This design was run with modified .lib files in place of the original ASAP7 PDK's. Gate delays, capacitances and power were changed (see the excerpt below), so these are not the results of the original ASAP7. The PDK's .lef, .gds and wire RC files are unchanged.

[config.mk]
export PLATFORM = asap7
export DESIGN_NAME = rr_busarb
export DESIGN_NICKNAME = d
export VERILOG_FILES = /design/src/rtl/rr_busarb.sv
export SDC_FILE = /design/constraint.sdc
export NUM_CORES = 1
export LEC_CHECK = 0
export BUFFER_PORTS_ARGS = -buffer_cell BUFx2_ASAP7_75t_R
export CAP_MARGIN = 5
export CORE_MARGIN = 1
export CORE_UTILIZATION = 55
export CORNER = TC
export DETAILED_ROUTE_END_ITERATION = 16
export PLACE_DENSITY = 0.8
export RECOVER_POWER = 50
export SYNTH_ARGS = -nofsm -noshare
export SYNTH_HDL_FRONTEND = slang
export SYNTH_SLANG_ARGS = --single-unit
export TC_NLDM_LIB_FILES = /design/modified/asap7sc7p5t_AO_RVT_TT_nldm_211120.lib /design/modified/asap7sc7p5t_INVBUF_RVT_TT_nldm_220122.lib /design/modified/asap7sc7p5t_OA_RVT_TT_nldm_211120.lib /design/modified/asap7sc7p5t_SIMPLE_RVT_TT_nldm_211120.lib /design/modified/asap7sc7p5t_SEQ_RVT_TT_nldm_220123.lib
export TNS_END_PERCENT = 30
[constraint.sdc]
# times in ps, capacitances in fF
create_clock -name clk -period 340 [get_ports clk]
set_clock_uncertainty 20 [all_clocks]
set_input_delay 34 -clock clk [delete_from_list [all_inputs] [get_ports clk]]
set_output_delay 34 -clock clk [all_outputs]
set_load 1 [all_outputs]
[src/rtl/rr_busarb.sv]
// rr_busarb: four-requester round-robin bus arbiter with active-low requests and grants.
// A grant is held until the owner drops its request. It is revoked after MAX_TENURE cycles
// if another requester is waiting and the owner has not locked the bus. Every hand-over
// passes through at least one idle cycle so the bus can turn around.
module rr_busarb #(
    parameter int unsigned MAX_TENURE = 16,
    parameter int unsigned PARK_ID    = 0
) (
    input  logic       clk,
    input  logic       reset,
    input  logic [3:0] breq_,
    input  logic [3:0] lock_,
    output logic [3:0] bgrt_,
    output logic [1:0] gnt_id,
    output logic       busy,
    output logic       preempt
);

    // The counter has at least 4 bits, and enough bits to hold MAX_TENURE-1.
    localparam int unsigned TW = (MAX_TENURE > 16) ? $clog2(MAX_TENURE) : 4;
    localparam logic [TW-1:0] TEN_LAST = (MAX_TENURE == 0) ? '0 : TW'(MAX_TENURE - 1);
    localparam logic [1:0] PARK = 2'(PARK_ID);

    typedef enum logic [0:0] {StIdle, StGrant} state_e;

    state_e          state_q;
    logic [TW-1:0]   tenure_q;
    logic [1:0]      scan_idx;
    logic [1:0]      win;
    logic            win_found;
    logic            own_rel;
    logic            own_locked;
    logic            others_req;
    logic            timeout;

    // gnt_id always equals the last owner, so it also serves as the round-robin pointer.
    // Find the first active request, scanning from the id after the last owner and wrapping
    // back to the last owner itself.
    always_comb begin
        win       = gnt_id;
        win_found = 1'b0;
        scan_idx  = gnt_id;
        for (int i = 1; i <= 4; i++) begin
            scan_idx = gnt_id + 2'(i);
            if (!win_found && !breq_[scan_idx]) begin
                win_found = 1'b1;
                win       = scan_idx;
            end
        end
    end

    // The owner releases by raising its request. Only its own lock bit matters.
    assign own_rel    = breq_[gnt_id];
    assign own_locked = ~lock_[gnt_id];
    assign others_req = |(~breq_ & ~(4'b0001 << gnt_id));
    assign timeout    = (MAX_TENURE != 0) && (tenure_q == TEN_LAST) && others_req && !own_locked;

    // Arbiter FSM. All outputs except busy are registered.
    always_ff @(posedge clk or posedge reset) begin
        if (reset) begin
            state_q  <= StIdle;
            bgrt_    <= 4'b1111;
            gnt_id   <= PARK;
            tenure_q <= '0;
            preempt  <= 1'b0;
        end else begin
            preempt <= 1'b0;
            case (state_q)
                StIdle: begin
                    if (win_found) begin
                        state_q  <= StGrant;
                        bgrt_    <= ~(4'b0001 << win);
                        gnt_id   <= win;
                        tenure_q <= '0;
                    end
                end
                StGrant: begin
                    // A release takes precedence over a timeout on the same edge.
                    if (own_rel) begin
                        state_q <= StIdle;
                        bgrt_   <= 4'b1111;
                    end else if (timeout) begin
                        state_q <= StIdle;
                        bgrt_   <= 4'b1111;
                        preempt <= 1'b1;
                    end else if (tenure_q != '1) begin
                        tenure_q <= tenure_q + 1'b1;
                    end
                end
                default: begin
                    state_q <= StIdle;
                    bgrt_   <= 4'b1111;
                end
            endcase
        end
    end

    assign busy = (state_q == StGrant);

endmodule

[asap7_excerpts/config.mk]
# From asap7/config.mk (excerpt)
# A value set with ?= is a default, which the design's own settings replace.
export DONT_USE_CELLS          = *x1p*_ASAP7* *xp*_ASAP7*
export DONT_USE_CELLS          += SDF* ICG*
export PLACE_DENSITY ?= 0.60
export MIN_ROUTING_LAYER       ?= M2
export MIN_CLK_ROUTING_LAYER   ?= M4
export MAX_ROUTING_LAYER       ?= M7
[asap7_excerpts/tech.lef]
# From asap7/lef/asap7_tech_1x_201209.lef (excerpt)
LAYER M1
  TYPE ROUTING ;
  DIRECTION VERTICAL ;
  PITCH 0.036 ;
  WIDTH 0.018 ;
END M1
LAYER M2
  TYPE ROUTING ;
  DIRECTION HORIZONTAL ;
  WIDTH 0.018 ;
  PITCH 0.045 0.036 ;
END M2
LAYER M3
  TYPE ROUTING ;
  DIRECTION VERTICAL ;
  PITCH 0.036 ;
  WIDTH 0.018 ;
END M3
LAYER M4
  TYPE ROUTING ;
  DIRECTION HORIZONTAL ;
  PITCH 0.048 ;
  WIDTH 0.024 ;
END M4
LAYER M5
  TYPE ROUTING ;
  DIRECTION VERTICAL ;
  PITCH 0.048 ;
  WIDTH 0.024 ;
END M5
LAYER M6
  TYPE ROUTING ;
  DIRECTION HORIZONTAL ;
  PITCH 0.064 ;
  WIDTH 0.032 ;
END M6
LAYER M7
  TYPE ROUTING ;
  DIRECTION VERTICAL ;
  PITCH 0.064 ;
  WIDTH 0.032 ;
  TYPE ROUTING ;
  DIRECTION VERTICAL ;
END M7
# From asap7/lef/asap7sc7p5t_28_R_1x_220121a.lef (excerpt)
SITE asap7sc7p5t
  CLASS CORE ;
  SIZE 0.054 BY 0.270 ;
END asap7sc7p5t
[asap7_excerpts/setRC.tcl]
# From asap7/setRC.tcl (excerpt)
# Resistance in kohm and capacitance in fF, per um of wire. Final timing uses extracted values instead.
set_layer_rc -layer M2 -resistance 4.62311E-02 -capacitance 1.84542E-01
set_layer_rc -layer M3 -resistance 3.63251E-02 -capacitance 1.53955E-01
set_layer_rc -layer M4 -resistance 2.03083E-02 -capacitance 1.89434E-01
set_layer_rc -layer M5 -resistance 1.93005E-02 -capacitance 1.71593E-01
set_layer_rc -layer M6 -resistance 1.18619E-02 -capacitance 1.76146E-01
set_layer_rc -layer M7 -resistance 1.25311E-02 -capacitance 1.47030E-01
set_wire_rc -signal -resistance 3.23151E-02 -capacitance 1.73323E-01
set_wire_rc -clock -resistance 5.13971E-02 -capacitance 1.44549E-01
[asap7_excerpts/modified/cells.lib]
/* modified .lib: these are not the original PDK's values */
/* Excerpt of the modified library that the flow read. It holds, for a selection of cell families,
   the type with the most instances after synthesis of run 1. Some cells of the worst setup path
   after layout of run 1 are included. Delay tables are given for some arcs of that path, cut to the
   rows and columns near its slews and loads. Of an arc's conditions, only those that set its delay
   on the path are kept. The other tables are samples, cut to their first index points. Units and
   nominal conditions, the same in each file, are given once. Everything else is left out. */
/* /design/modified/asap7sc7p5t_AO_RVT_TT_nldm_211120.lib (modified) */
library (asap7sc7p5t_AO_RVT_TT_nldm_211120) {
  delay_model : table_lookup;
  capacitive_load_unit (1,ff);
  leakage_power_unit : "1pW";
  time_unit : "1ps";
  voltage_unit : "1V";
  input_threshold_pct_fall : 50;
  input_threshold_pct_rise : 50;
  nom_voltage : 0.7;
  output_threshold_pct_fall : 50;
  output_threshold_pct_rise : 50;
  slew_lower_threshold_pct_fall : 10;
  slew_lower_threshold_pct_rise : 10;
  slew_upper_threshold_pct_fall : 90;
  slew_upper_threshold_pct_rise : 90;
  lu_table_template (delay_template_7x7_x1) {
    variable_1 : input_net_transition;
    variable_2 : total_output_net_capacitance;
  }
  cell (AO21x1_ASAP7_75t_R) {
    area : 0.08748;
    leakage_power () {
      value : 246.306;
    }
    pin (Y) {
      direction : output;
      function : "(A1 * A2) + (B)";
    }
    pin (A1) {
      direction : input;
      capacitance : 0.478181;
    }
    pin (A2) {
      direction : input;
      capacitance : 0.490217;
    }
    pin (B) {
      direction : input;
      capacitance : 0.490834;
    }
  }
  cell (AO22x2_ASAP7_75t_R) {
    area : 0.1458;
    pin (Y) {
      direction : output;
      function : "(A1 * A2) + (B1 * B2)";
      timing () {
        related_pin : "B2";
        timing_sense : positive_unate;
        timing_type : combinational;
        when : "(!A1 * A2 * B1)";
        cell_fall (delay_template_7x7_x1) {
          index_1 ("10, 20, 40");
          index_2 ("1.44, 2.88");
          values ( \
            "30.2087, 34.1941", \
            "33.6687, 37.6198", \
            "40.625, 44.5962" \
          );
        }
      }
    }
    pin (A1) {
      direction : input;
      capacitance : 0.438767;
    }
    pin (A2) {
      direction : input;
      capacitance : 0.480463;
    }
    pin (B1) {
      direction : input;
      capacitance : 0.469654;
    }
    pin (B2) {
      direction : input;
      capacitance : 0.503006;
    }
  }
}
/* /design/modified/asap7sc7p5t_INVBUF_RVT_TT_nldm_220122.lib (modified) */
library (asap7sc7p5t_INVBUF_RVT_TT_nldm_211120) {
  lu_table_template (delay_template_7x7_x1) {
    variable_1 : input_net_transition;
    variable_2 : total_output_net_capacitance;
  }
  power_lut_template (power_template_7x7_x1) {
    variable_1 : input_transition_time;
    variable_2 : total_output_net_capacitance;
  }
  cell (BUFx2_ASAP7_75t_R) {
    area : 0.0729;
    leakage_power () {
      value : 392.907;
    }
    pin (Y) {
      direction : output;
      function : "A";
      timing () {
        related_pin : "A";
        timing_sense : positive_unate;
        timing_type : combinational;
        cell_rise (delay_template_7x7_x1) {
          index_1 ("5, 10");
          index_2 ("1.44, 2.88, 5.76");
          values ( \
            "16.1108, 19.265, 24.949", \
            "17.8019, 20.8899, 26.678" \
          );
        }
      }
    }
    pin (A) {
      direction : input;
      capacitance : 0.598392;
    }
  }
  cell (INVx1_ASAP7_75t_R) {
    area : 0.04374;
    leakage_power () {
      value : 111.015;
    }
    pin (Y) {
      direction : output;
      function : "!A";
      timing () {
        related_pin : "A";
        timing_sense : negative_unate;
        timing_type : combinational;
        cell_rise (delay_template_7x7_x1) {
          index_1 ("5, 10");
          index_2 ("0.72, 1.44, 2.88");
          values ( \
            "5.52572, 7.873, 12.4604", \
            "6.95949, 9.29272, 13.8503" \
          );
        }
      }
      internal_power () {
        related_pin : "A";
        rise_power (power_template_7x7_x1) {
          index_1 ("5, 10");
          index_2 ("0.72, 1.44, 2.88");
          values ( \
            "0.060788, 0.0623785, 0.063453", \
            "0.0581185, 0.059619, 0.0600785" \
          );
        }
      }
    }
    pin (A) {
      direction : input;
      capacitance : 0.60133;
    }
  }
}
/* /design/modified/asap7sc7p5t_OA_RVT_TT_nldm_211120.lib (modified) */
library (asap7sc7p5t_OA_RVT_TT_nldm_211120) {
  lu_table_template (delay_template_7x7_x1) {
    variable_1 : input_net_transition;
    variable_2 : total_output_net_capacitance;
  }
  power_lut_template (power_template_7x7_x1) {
    variable_1 : input_transition_time;
    variable_2 : total_output_net_capacitance;
  }
  cell (OA211x2_ASAP7_75t_R) {
    area : 0.11664;
    leakage_power () {
      value : 215.487;
    }
    pin (Y) {
      direction : output;
      function : "(A1 * B * C) + (A2 * B * C)";
      timing () {
        related_pin : "A1";
        timing_sense : positive_unate;
        timing_type : combinational;
        cell_rise (delay_template_7x7_x1) {
          index_1 ("5, 10");
          index_2 ("1.44, 2.88, 5.76");
          values ( \
            "20.5789, 23.8539, 29.3219", \
            "21.6811, 24.9602, 30.4217" \
          );
        }
      }
      internal_power () {
        related_pin : "C";
        when : "(!A1 * A2 * B)";
        rise_power (power_template_7x7_x1) {
          index_1 ("5, 10");
          index_2 ("1.44, 2.88, 5.76");
          values ( \
            "0.131365, 0.13568, 0.141193", \
            "0.129989, 0.134401, 0.140293" \
          );
        }
      }
    }
    pin (A1) {
      direction : input;
      capacitance : 0.527139;
    }
    pin (A2) {
      direction : input;
      capacitance : 0.558261;
    }
    pin (B) {
      direction : input;
      capacitance : 0.425317;
    }
    pin (C) {
      direction : input;
      capacitance : 0.43681;
    }
  }
}
/* /design/modified/asap7sc7p5t_SIMPLE_RVT_TT_nldm_211120.lib (modified) */
library (asap7sc7p5t_SIMPLE_RVT_TT_nldm_211120) {
  lu_table_template (delay_template_7x7_x1) {
    variable_1 : input_net_transition;
    variable_2 : total_output_net_capacitance;
  }
  cell (AND3x1_ASAP7_75t_R) {
    area : 0.08748;
    leakage_power () {
      value : 178.345;
    }
    pin (Y) {
      direction : output;
      function : "(A * B * C)";
      timing () {
        related_pin : "A";
        timing_sense : positive_unate;
        timing_type : combinational;
        cell_rise (delay_template_7x7_x1) {
          index_1 ("5, 10");
          index_2 ("0.72, 1.44, 2.88");
          values ( \
            "21.0271, 24.6582, 30.868", \
            "22.271, 25.9476, 32.0861" \
          );
        }
      }
    }
    pin (A) {
      direction : input;
      capacitance : 0.648731;
    }
    pin (B) {
      direction : input;
      capacitance : 0.608317;
    }
    pin (C) {
      direction : input;
      capacitance : 0.607519;
    }
  }
  cell (NAND2x1_ASAP7_75t_R) {
    area : 0.08748;
    leakage_power () {
      value : 198.893;
    }
    pin (Y) {
      direction : output;
      function : "(!A) + (!B)";
      timing () {
        related_pin : "A";
        timing_sense : negative_unate;
        timing_type : combinational;
        cell_rise (delay_template_7x7_x1) {
          index_1 ("5, 10, 20");
          index_2 ("0.72, 1.44");
          values ( \
            "8.09414, 10.4062", \
            "9.43215, 11.8201", \
            "12.2855, 14.6285" \
          );
        }
      }
    }
    pin (A) {
      direction : input;
      capacitance : 0.990183;
    }
    pin (B) {
      direction : input;
      capacitance : 0.990331;
    }
  }
  cell (NOR2x1_ASAP7_75t_R) {
    area : 0.08748;
    leakage_power () {
      value : 216.646;
    }
    pin (Y) {
      direction : output;
      function : "(!A * !B)";
      timing () {
        related_pin : "A";
        timing_sense : negative_unate;
        timing_type : combinational;
        cell_rise (delay_template_7x7_x1) {
          index_1 ("5, 10");
          index_2 ("0.72, 1.44, 2.88");
          values ( \
            "10.0658, 13.1087, 19.1032", \
            "11.6966, 14.7635, 20.7891" \
          );
        }
      }
    }
    pin (A) {
      direction : input;
      capacitance : 0.841142;
    }
    pin (B) {
      direction : input;
      capacitance : 0.854431;
    }
  }
  cell (OR2x2_ASAP7_75t_R) {
    area : 0.08748;
    pin (Y) {
      direction : output;
      function : "(A) + (B)";
      timing () {
        related_pin : "B";
        timing_sense : positive_unate;
        timing_type : combinational;
        cell_fall (delay_template_7x7_x1) {
          index_1 ("20, 40, 80, 160");
          index_2 ("1.44, 2.88, 5.76");
          values ( \
            "25.9556, 29.2088, 34.623", \
            "31.6028, 34.9048, 40.3466", \
            "39.5722, 43.0217, 48.6353", \
            "50.4481, 54.1857, 60.0642" \
          );
        }
      }
    }
    pin (A) {
      direction : input;
      capacitance : 0.57259;
    }
    pin (B) {
      direction : input;
      capacitance : 0.588463;
    }
  }
  cell (OR3x1_ASAP7_75t_R) {
    area : 0.08748;
    leakage_power () {
      value : 203.5;
    }
    pin (Y) {
      direction : output;
      function : "(A) + (B) + (C)";
      timing () {
        related_pin : "A";
        timing_sense : positive_unate;
        timing_type : combinational;
        cell_fall (delay_template_7x7_x1) {
          index_1 ("5, 10, 20");
          index_2 ("0.72, 1.44, 2.88");
          values ( \
            "24.4585, 27.8734, 33.5163", \
            "25.4463, 28.8622, 34.4872", \
            "28.1731, 31.5808, 37.1989" \
          );
        }
      }
      timing () {
        related_pin : "C";
        timing_sense : positive_unate;
        timing_type : combinational;
        cell_fall (delay_template_7x7_x1) {
          index_1 ("10, 20, 40");
          index_2 ("0.72, 1.44, 2.88");
          values ( \
            "27.6203, 31.0373, 36.69", \
            "29.6044, 33.0166, 38.6459", \
            "33.1079, 36.5537, 42.222" \
          );
        }
      }
    }
    pin (A) {
      direction : input;
      capacitance : 0.668405;
    }
    pin (B) {
      direction : input;
      capacitance : 0.62496;
    }
    pin (C) {
      direction : input;
      capacitance : 0.625283;
    }
  }
  cell (TIEHIx1_ASAP7_75t_R) {
    area : 0.04374;
    leakage_power () {
      value : 1.68352;
    }
    pin (H) {
      direction : output;
      function : "1";
    }
  }
}
/* /design/modified/asap7sc7p5t_SEQ_RVT_TT_nldm_220123.lib (modified) */
library (asap7sc7p5t_SEQ_RVT_TT_nldm_220123) {
  lu_table_template (delay_template_7x7) {
    variable_1 : input_net_transition;
    variable_2 : total_output_net_capacitance;
  }
  power_lut_template (passive_power_template_7x1) {
    variable_1 : input_transition_time;
  }
  cell (DFFASRHQNx1_ASAP7_75t_R) {
    area : 0.37908;
    leakage_power () {
      value : 551.14;
    }
    pin (QN) {
      direction : output;
      function : "IQN";
      timing () {
        related_pin : "CLK";
        timing_sense : non_unate;
        timing_type : rising_edge;
        cell_fall (delay_template_7x7) {
          index_1 ("10, 20");
          index_2 ("2.88, 5.76");
          values ( \
            "77.2188, 92.2594", \
            "80.9829, 96.0262" \
          );
        }
      }
    }
    pin (CLK) {
      direction : input;
      capacitance : 0.36569;
      internal_power () {
        when : "(!D * !RESETN * !SETN * !QN)";
        rise_power (passive_power_template_7x1) {
          index_1 ("5, 10, 20");
          values ( \
            "0.144188, 0.142618, 0.139983" \
          );
        }
      }
    }
    pin (D) {
      direction : input;
      capacitance : 0.443726;
    }
    pin (RESETN) {
      direction : input;
      capacitance : 0.584434;
    }
    pin (SETN) {
      direction : input;
      capacitance : 0.852766;
    }
    ff (IQN,IQNN) {
      clear : "!SETN";
      clocked_on : "CLK";
      next_state : "!D";
      preset : "!RESETN";
    }
  }
}
(results with the modified .lib)
* The excerpt's cells in the synthesized netlist of run 1
Instances and area:
- INVx1 | number 14, total area 0.612 µm²
- DFFASRHQNx1 | number 12, total area 4.549 µm²
- OA211x2 | number 8, total area 0.933 µm²
- AO21x1 | number 7, total area 0.612 µm²
- NAND2x1 | number 7, total area 0.612 µm²
- AND3x1 | number 6, total area 0.525 µm²
- OR3x1 | number 5, total area 0.437 µm²
- NOR2x1 | number 3, total area 0.262 µm²
- BUFx2 | number 2, total area 0.146 µm²
- AO22x2 | number 1, total area 0.146 µm²
- OR2x2 | number 1, total area 0.087 µm²
- TIEHIx1 | number 1, total area 0.044 µm²
- other types (15) | number 31, total area 3.805 µm²
- all cells | number 98, total area 12.772 µm²

* Cell delays on the worst setup path of the routed design of run 1
With extracted wires. A load is pins plus wire; the timer also models wire resistance, so a delay can differ from the table's value at that load.
Start of the path: path type reg-to-reg, launch clock arrival 36.7 ps
Arcs:
- DFFASRHQNx1 | arc CLK to QN, edge in and out rise to fall, wire delay to the input 0.0 ps, input transition 17.1 ps, fanout 4, output load 4.13 fF, arc delay 86.2 ps
- OR2x2 | arc B to Y, edge in and out fall to fall, wire delay to the input 0.3 ps, input transition 53.9 ps, fanout 3, output load 2.64 fF, arc delay 37.1 ps
- OR3x1 | arc C to Y, edge in and out fall to fall, wire delay to the input 0.3 ps, input transition 15.8 ps, fanout 2, output load 1.68 fF, arc delay 33.0 ps
- OR3x1 | arc A to Y, edge in and out fall to fall, wire delay to the input 0.2 ps, input transition 18.7 ps, fanout 2, output load 1.98 fF, arc delay 33.2 ps
- OR3x1 | arc C to Y, edge in and out fall to fall, wire delay to the input 0.2 ps, input transition 19.9 ps, fanout 2, output load 1.69 fF, arc delay 33.9 ps
- AO22x2 | arc B2 to Y, edge in and out fall to fall, wire delay to the input 0.1 ps, input transition 17.9 ps, fanout 1, output load 0.53 fF, arc delay 30.4 ps
At the end point: data arrival time 291.6 ps, required time 352.9 ps, path slack 61.3 ps

(results with the modified .lib)
==> metrics, run 1 <==
CP startpoint kind flip-flop; WS Path Type flip-flop to flip-flop; fin area 15.7 µm²; peak supply drop 4.55 mV; Die X between 6 and 7 µm; Layout area overhead 23.2%; Pwr per Cell Area ~12000 mW/mm²; worst r2r src tenure_q[1]; Yosys reg bits 12; via/cell ratio 6.16; Reg clk slew, reported paths 17 ps; 1st-iter DRT viols 46; first-pass GRT wire length 383 µm; setup TNS 0 ps; synthesized netlist cell count 98; Placer Congestion around 0.51; clk sinks 12; share of synthesized registers carrying an async set or reset 100%; Int Power 0.0916 mW; Yosys Warn Count 1; # fillers ~130; fin crit period between 200 and 300 ps; share of cells above drive strength 1 33.1%; GRT Util Overall under 10%; Slew headroom 76.4%; clock share of power 10.1%; GRT overflow 0; Buffers on Ports 17; Synth area leader DFFASRHQNx1; Pins Over Slew Limit 0; cell area after synthesis 12.8 µm²; Final Hold Viols 0; CTS root buf BUFx2; most common cell in the netlist INVx1; Psw 0.101 mW; H-tree depth 1; Gates resized, CTS repair 0; Pleak 21.3 nW; Post-CTS Setup Inserts 0; most frequent cells after synthesis INVx1, DFFASRHQNx1, OA211x2, AO21x1, NAND2x1; combinational group share of total power 64.7%; Clock Path Buffers 2; dpl cell area 15.4 µm²; core footprint 21.8 µm²; top post-synthesis cells by area DFFASRHQNx1, OA211x2, AOI211x1, AO21x1, INVx1; Critical Path AT 292 ps; hpwl dp ~170 µm; Worst Path Required 353 ps; FMAX 3.59 GHz; crit path launch tenure_q[1]; CTS tree built; total CTS buffers 3; post-synth cell types 27; outcome finished clean; Synth Flop Type DFFASRHQNx1; RSZ-0062 raised after global routing no; vias in the first global route 930; crit path capture type flip-flop; worst-skew pair later-pin latency around 37 ps; non-filler cells in the finished layout 164; Initial Utilization 58.6%; register area share after synthesis 35.6%; power share of the sequential group 25.3%; Die ar. approximately 46 µm²; CTS Hold Bufs 2; endpoints failing setup 0; DIE HEIGHT 6.82 µm; DRC violations left 0; pin count of the biggest net entering global routing 16; final core utilization between 70% and 80%; first drt pass iteration count 2; Sw Ratio between 50% and 60%; Final ANT Viol Nets 0; CP max stage cell DFFASRHQNx1; Routed wire per std cell 1.34 µm; Final nets 142; Worst-Margin Slew 75.5 ps; crit share post-route 82.0%; IO Count 18; worst hold path class input pin to async pin; Power, Total 0.193 mW; detailed-route wire length 220 µm; crit-path most repeated cell OR3x1; # Max-Cap Violations 0; antenna cells 0; Syn Area/Cell roughly 0.13 µm²; Largest stage delay, worst path around 86 ps; top-area cell type share of the netlist area between 30% and 40%; DR vias 1010; critical path fanouts, max 4; row cnt 17; crit path cell chain OR2x2 > OR3x1 > OR3x1 > OR3x1 > AO22x2; Placed Cells 159
==> routing by layer <==
layer / vias to the layer above / global-route usage, % / wire (µm)
M6: 0 / 0 / 0
M1: 405 / - / -
M7: - / 0 / 0
M3: 45 / 12.5 / 104
M4: 10 / 3.24 / 25
M5: 0 / 2.05 / 5
M2: 550 / 15.0 / 85
==> cells in the final DEF (no fill, tap or decap), types with 4 or more instances in the layout <==
master	n
BUFx2	22
INVx1	14
DFFASRHQNx1	12
TIEHIx1	12
OA211x2	8
AO21x1	7
NAND2x1	7
AND3x1	6
AND4x1	5
OR3x1	5
AOI211x1	4
OAI21x1	4
==> layout make-up <==
cell class | count | area, µm² | share of cell area, %
clock buffers | 3 | 0.219 | 1.39
inverters | 16 | 0.729 | 4.63
multi-input cells | 66 | 7.16 | 45.5
flip-flops and latches | 12 | 4.55 | 28.9
well taps | 34 | 0.991 | 6.30
tie cells | 12 | 0.525 | 3.34
repair buffers | 21 | 1.56 | 9.92
==> stage by stage <==
stage	setup slack [ps]	hold WS (ps)
detailed placement	58.1	27.0
global route	56.2	15.6
finish	61.3	15.5
floorplan	65.1	6.58
CTS	63.5	15.0
global placement	63.2	26.5
==> registers in the layout, indices dropped and copies added (netlist names) <==
| name | flops |
|---|---|
| bgrt_ | 4 |
| busy | 1 |
| gnt_id | 2 |
| preempt | 1 |
| tenure_q | 4 |
==> power groups by stage <==
stage | clock network, mW | logic (mW) | registers [mW]
final | 0.0194 | 0.125 | 0.0487
after global routing | 0.0211 | 0.132 | 0.0503
after CTS | 0.0199 | 0.125 | 0.0488
after detailed placement | 0 | 0.124 | 0.0493
after global placement | 0 | 0.123 | 0.0488
after floorplan | 0 | 0.0978 | 0.0519
==> worst max-delay path: cells and delay by family (launching register included) <==
kind | cells | cell delay, ps
flip-flops | 1 | 86
AO/OA/AOI/OAI | 1 | 30
AND/OR/NAND/NOR | 4 | 137
==> logic make-up after synthesis <==
kind of cell	after synthesis	share of synthesized area, %
flops	12	35.6
simple gates	32	23.3
compound gates	34	32.8
other cells	1	0.342
buf+inv	19	7.99
==> final timing paths <==
kind,depth (start not counted),end,slack (ps)
worst max-delay path,5,busy,61
worst min-delay path,4,tenure_q[3],16
worst max register to register,5,busy,61
worst min register to register,1,tenure_q[3],55
max in group asynchronous,4,bgrt_[1],236
min in group clk,3,tenure_q[3],31
Power figures use the tool's default switching activity.
==> inputs of run 2 (changes only) <==
Settings changed: CORE_UTILIZATION 55 to 50, PLACE_DENSITY 0.8 to 0.77.
Clock period 340 ps to 249 ps, I/O delays scaled along.
(results with the modified .lib)
==> metrics, run 2 (same netlist as run 1, synthesis figures left out) <==
final setup margin -9.85 ps (-71.1 ps); # fillers 149 (+12%); Die ar. 49.8 µm² (+7.0%); FMAX 3.86 GHz (+7.7%); Pins Over Slew Limit 0 (unchanged); crit share post-route 104% (+22 points); crit path capture type flip-flop; Clock Path Buffers 2 (unchanged); Hold Slack 3.75 ps (-11.8 ps); WS Path Type flip-flop to flip-flop; RR Endpoint busy; most common cell after layout, fill and taps aside BUFx2; DRT M2 WL 97 µm (+14%); hpwl dp 202 µm (+16%); fin crit period 259 ps (-19.9 ps); Final Hold Viols 0 (unchanged); vias in the first global route 1065 (+15%); row cnt 18 (+1); Placed Cells 173 (+8.8%); registers with the most flip-flops bgrt_: 4 flops, tenure_q: 4 flops, gnt_id: 2 flops; Placer Congestion 0.503 (-1.5%); M3 wire len 135 µm (+30%); DRC violations left 0 (unchanged); non-filler cells in the finished layout 183 (+12%); GRT Util Overall 7.14% (+0.50 points); worst r2r src gnt_id[0]; Pleak 28.7 nW (+34%); via/cell ratio 6.20 (+0.62%); Critical Path AT 274 ps (-18 ps); R2R cell count 6 (+1); RSZ-0062 raised after global routing yes; Initial Utilization 52.3% (-6.2 points); Final ANT Viol Nets 0 (unchanged); Pwr per Cell Area 18700 mW/mm² (+53%); outcome finished with violations; worst-skew pair later-pin latency 38 ps (about the same); share of cells above drive strength 1 42.2% (+9.1 points); antenna cells 0 (unchanged); DIE HEIGHT 7.05 µm (+3.5%); first drt pass iteration count 2 (unchanged); H-tree depth 1 (unchanged); IO Count 18 (unchanged); Slew headroom 76.4% (about the same); Reg clk slew, reported paths 20 ps (+3 ps); most frequent cells in the layout BUFx2, BUFx3, INVx1, DFFASRHQNx1, TIEHIx1; 1st-iter DRT viols 28 (-39%); failing checks negative setup slack; Worst-Margin Slew 75.4 ps (-0.0962 ps); CTS root buf BUFx2; pin count of the biggest net entering global routing 15 (-1); critical path fanouts, max 7 (+3); first-pass GRT wire length 463 µm (+21%); endpoints failing setup 11 (+11); total CTS buffers 3 (unchanged); crit path launch gnt_id[0]; peak supply drop 8.07 mV (+77%); fin area 17.5 µm² (+11%); detailed-route wire length 269 µm (+22%); CTS tree built; top sig layer M5; CP startpoint kind flip-flop; GRT overflow 0 (unchanged); Routed wire per std cell 1.47 µm (+9.6%); r2r setup slk -10 ps (-71 ps); core footprint 24.4 µm² (+12%); dpl cell area 16.6 µm² (+8.0%); M4 WL 31 µm (+24%); Worst Path Required 264 ps (-89 ps); clk sinks 12 (unchanged); DR vias 1134 (+12%); Buffers on Ports 17 (unchanged); worst hold path class input pin to async pin; Layout area overhead 37.2%; # Max-Cap Violations 0 (unchanged); Die X 7.05 µm (+3.5%); Final nets 158 (+11%)
[run 2: critical path: stages, from the launching register on]
cell         delay (ps)
DFFASRHQNx1          76
BUFx6f               28
AND2x4               20
AO21x1               26
AND4x2               21
OR3x1                32
AO22x2               31
[run 2: worst max-delay path by stage]
stage               endpoint  slack, ps
CTS                     busy        -10
detailed placement   preempt        -12
floorplan            preempt        -22
finish                  busy        -10
global placement     preempt         -9
global route            busy        -14
[run 2: report_power, final]
group	internal [mW]	switching, mW	leakage, nW
Clock	0.0189	0.0169	1.03
Combinational	0.107	0.125	23.6
Sequential	0.0447	0.0161	4.05
[run 2: cell type report]
| cell class | count | area [µm²] | share of cell area, % |
|---|---|---|---|
| tap | 36 | 1.05 | 5.99 |
| inverter | 16 | 0.758 | 4.33 |
| multi-input combinational | 66 | 7.29 | 41.6 |
| tie | 12 | 0.525 | 3.00 |
| clock buffer | 4 | 0.335 | 1.91 |
| timing repair buffer | 37 | 3.02 | 17.2 |
| sequential | 12 | 4.55 | 26.0 |
[run 2: repair_timing]
action	in CTS	in global routing
setup buffers	2	1
endpoints found under the hold margin	12	0
cloned	1	0
hold buffers	2	0
resized for setup	4	1
setup endpoints to repair	6	11
pin swaps	7	6
[run 2: stage by stage]
stage,power (mW),worst slack [ps],TNS (ps),util [%]
floorplan,0.207,-22.1,-135,-
global placement,0.276,-9.17,-33.6,68.0
detailed placement,0.279,-12.4,-49.4,68.0
CTS,0.326,-10.3,-50.0,71.4
global route,0.344,-13.7,-110,71.8
finish,0.328,-9.85,-55.0,71.8
[run 2: routing by layer]
metal | global-route usage (%) | vias up
M6 | 0 | 0
M1 | - | 438
M2 | 15.2 | 616
M3 | 14.7 | 75
M4 | 2.84 | 5
M7 | 0 | -
M5 | 2.13 | 0
==> inputs of run 3 (changes only) <==
Settings changed: PLACE_DENSITY 0.77 to not set, PLACE_DENSITY_LB_ADDON set to 0.25.
(results with the modified .lib)
==> metrics, run 3 (same netlist as run 1, synthesis figures left out) <==
worst-skew pair later-pin latency 38 ps (about the same); Slew headroom 75.5% (-0.92 points); DIE HEIGHT 7.05 µm (unchanged); Layout area overhead 34.2%; Pwr per Cell Area 18500 mW/mm² (-1.2%); crit path launch tenure_q[1]; antenna cells 0 (unchanged); r2r setup slk -8 ps (+2 ps); pin count of the biggest net entering global routing 15 (unchanged); row cnt 18 (unchanged); Worst-Margin Slew 78.3 ps (+2.93 ps); hpwl dp 198 µm (-2.0%); endpoints failing setup 6 (-5); clk sinks 12 (unchanged); most frequent cells in the layout BUFx2, INVx1, BUFx3, DFFASRHQNx1, TIEHIx1; Initial Utilization 52.3% (unchanged); Clock Path Buffers 2 (unchanged); via/cell ratio 5.93 (-4.3%); total CTS buffers 3 (unchanged); FMAX 3.90 GHz (+0.87%); worst setup path end busy; setup TNS -25.8 ps (+29.2 ps); share of cells above drive strength 1 39.9% (-2.3 points); DR vias 1061 (-6.4%); failing checks negative setup slack; Die ar. 49.8 µm² (unchanged); RSZ-0062 raised after global routing yes; H-tree depth 1 (unchanged); Largest stage delay, worst path 72 ps (-5 ps); fin crit period 257 ps (-2.24 ps); R2R cell count 5 (-1); final core utilization 70.3% (-1.6 points); GRT overflow 0 (unchanged); peak supply drop 7.83 mV (-3.0%); worst hold path class input pin to async pin; Critical Path AT 270 ps (-4 ps); # fillers 144 (-3.4%); crit path cell chain OR2x2 > OR3x1 > OR3x1 > OR3x1 > AO22x2; Final ANT Viol Nets 0 (unchanged); Final Hold Viols 0 (unchanged); Reg clk slew, reported paths 20 ps (about the same); Die X 7.05 µm (unchanged); first-pass GRT wire length 440 µm (-5.0%); most common cell after layout, fill and taps aside BUFx2; CP max stage cell DFFASRHQNx1; RR Endpoint busy; first drt pass iteration count 2 (unchanged); core footprint 24.4 µm² (unchanged); CTS root buf BUFx2; Critical path buffers and inverters 0 (-1); Pins Over Slew Limit 0 (unchanged); Post-Place Setup Slack -13.1 ps (-0.702 ps); Final nets 154 (-2.5%); delay-heaviest family, CP simple AND/OR/NAND/NOR gates; DRC violations left 0 (unchanged); CP Depth 5 (-1); Worst Path Required 262 ps (-2 ps); GRT Util Overall 6.85% (-0.29 points); critical path fanouts, max 3 (-4); final setup margin -7.61 ps (+2.24 ps); crit share post-route 103% (-0.90 points); outcome finished with violations; Placer Congestion 0.483 (-4.0%); detailed-route wire length 252 µm (-6.3%); crit path capture type flip-flop; Routed wire per std cell 1.41 µm (-4.2%); crit-path most repeated cell OR3x1; CTS tree built; # Max-Cap Violations 0 (unchanged); vias in the first global route 997 (-6.4%); Buffers on Ports 17 (unchanged); 1st-iter DRT viols 36 (+29%); worst r2r src tenure_q[1]; registers with the most flip-flops bgrt_: 4 flops, tenure_q: 4 flops, gnt_id: 2 flops; WS Path Type flip-flop to flip-flop; Pleak 26.9 nW (-6.3%); IO Count 18 (unchanged); CP startpoint kind flip-flop
==> run 3: cell count changes in the layout (fill, tap and decap cells not counted) <==
cell	delta
AND4x2	-1
BUFx3	-4
AND4x1	+1
INVx3	+1
INVx4	-1
==> run 3: power breakdown <==
part	internal [mW]	total, mW	switching, mW
Clock	0.0189	0.0368	0.0179
Sequential	0.0447	0.0599	0.0153
Combinational	0.0999	0.220	0.120
Total	0.163	0.317	0.154
==> run 3: tightest hold or removal path, delay by kind of cell <==
family	cells	cell delay (ps)
buffers and inverters	4	76
==> run 3: metal layers <==
| layer | up-vias | GRT usage (%) | wire length (µm) |
|---|---|---|---|
| M7 | - | 0 | 0 |
| M6 | 0 | 0 | 0 |
| M5 | 0 | 2.82 | 6 |
| M4 | 6 | 2.50 | 25 |
| M3 | 51 | 13.1 | 123 |
| M2 | 574 | 15.3 | 96 |
| M1 | 430 | - | - |
==> run 3: final cells by class <==
type / count / area [µm²] / share of cell area, %
Clock buffer: 4 / 0.335 / 1.96
Inverter: 16 / 0.744 / 4.34
Multi-Input combinational cell: 66 / 7.28 / 42.4
Sequential cell: 12 / 4.55 / 26.5
Tap cell: 36 / 1.05 / 6.12
Tie cell: 12 / 0.525 / 3.06
Timing Repair Buffer: 33 / 2.67 / 15.6
==> run 3: stage by stage <==
| step | hold slack [ps] | cell area [µm²] | cells | power [mW] |
|---|---|---|---|---|
| after CTS | 4.56 | 17.1 | 179 | 0.318 |
| after floorplan | -2.52 | 13.3 | 109 | 0.207 |
| after global routing | 5.59 | 17.1 | 179 | 0.333 |
| after global placement | 18.3 | 16.6 | 173 | 0.276 |
| final | 4.20 | 17.1 | 179 | 0.317 |
| after detailed placement | 18.9 | 16.6 | 173 | 0.279 |
==> run 3: worst min path at each step <==
stage	startpoint	slack, ps	end
finish	reset	4	tenure_q[1]
detailed placement	reset	19	tenure_q[1]
global route	reset	6	tenure_q[1]
CTS	reset	5	busy
global placement	reset	18	tenure_q[1]
floorplan	reset	-3	busy
==> run 3: timing repair <==
| item | in CTS | in global routing |
|---|---|---|
| gates resized for setup | 2 | 0 |
| endpoints found under the setup margin | 6 | 7 |
| hold buffers | 2 | 0 |
| pin swaps | 4 | 6 |
| endpoints found under the hold margin | 12 | 0 |
| setup buffers | 0 | 0 |
| cloned | 0 | 0 |
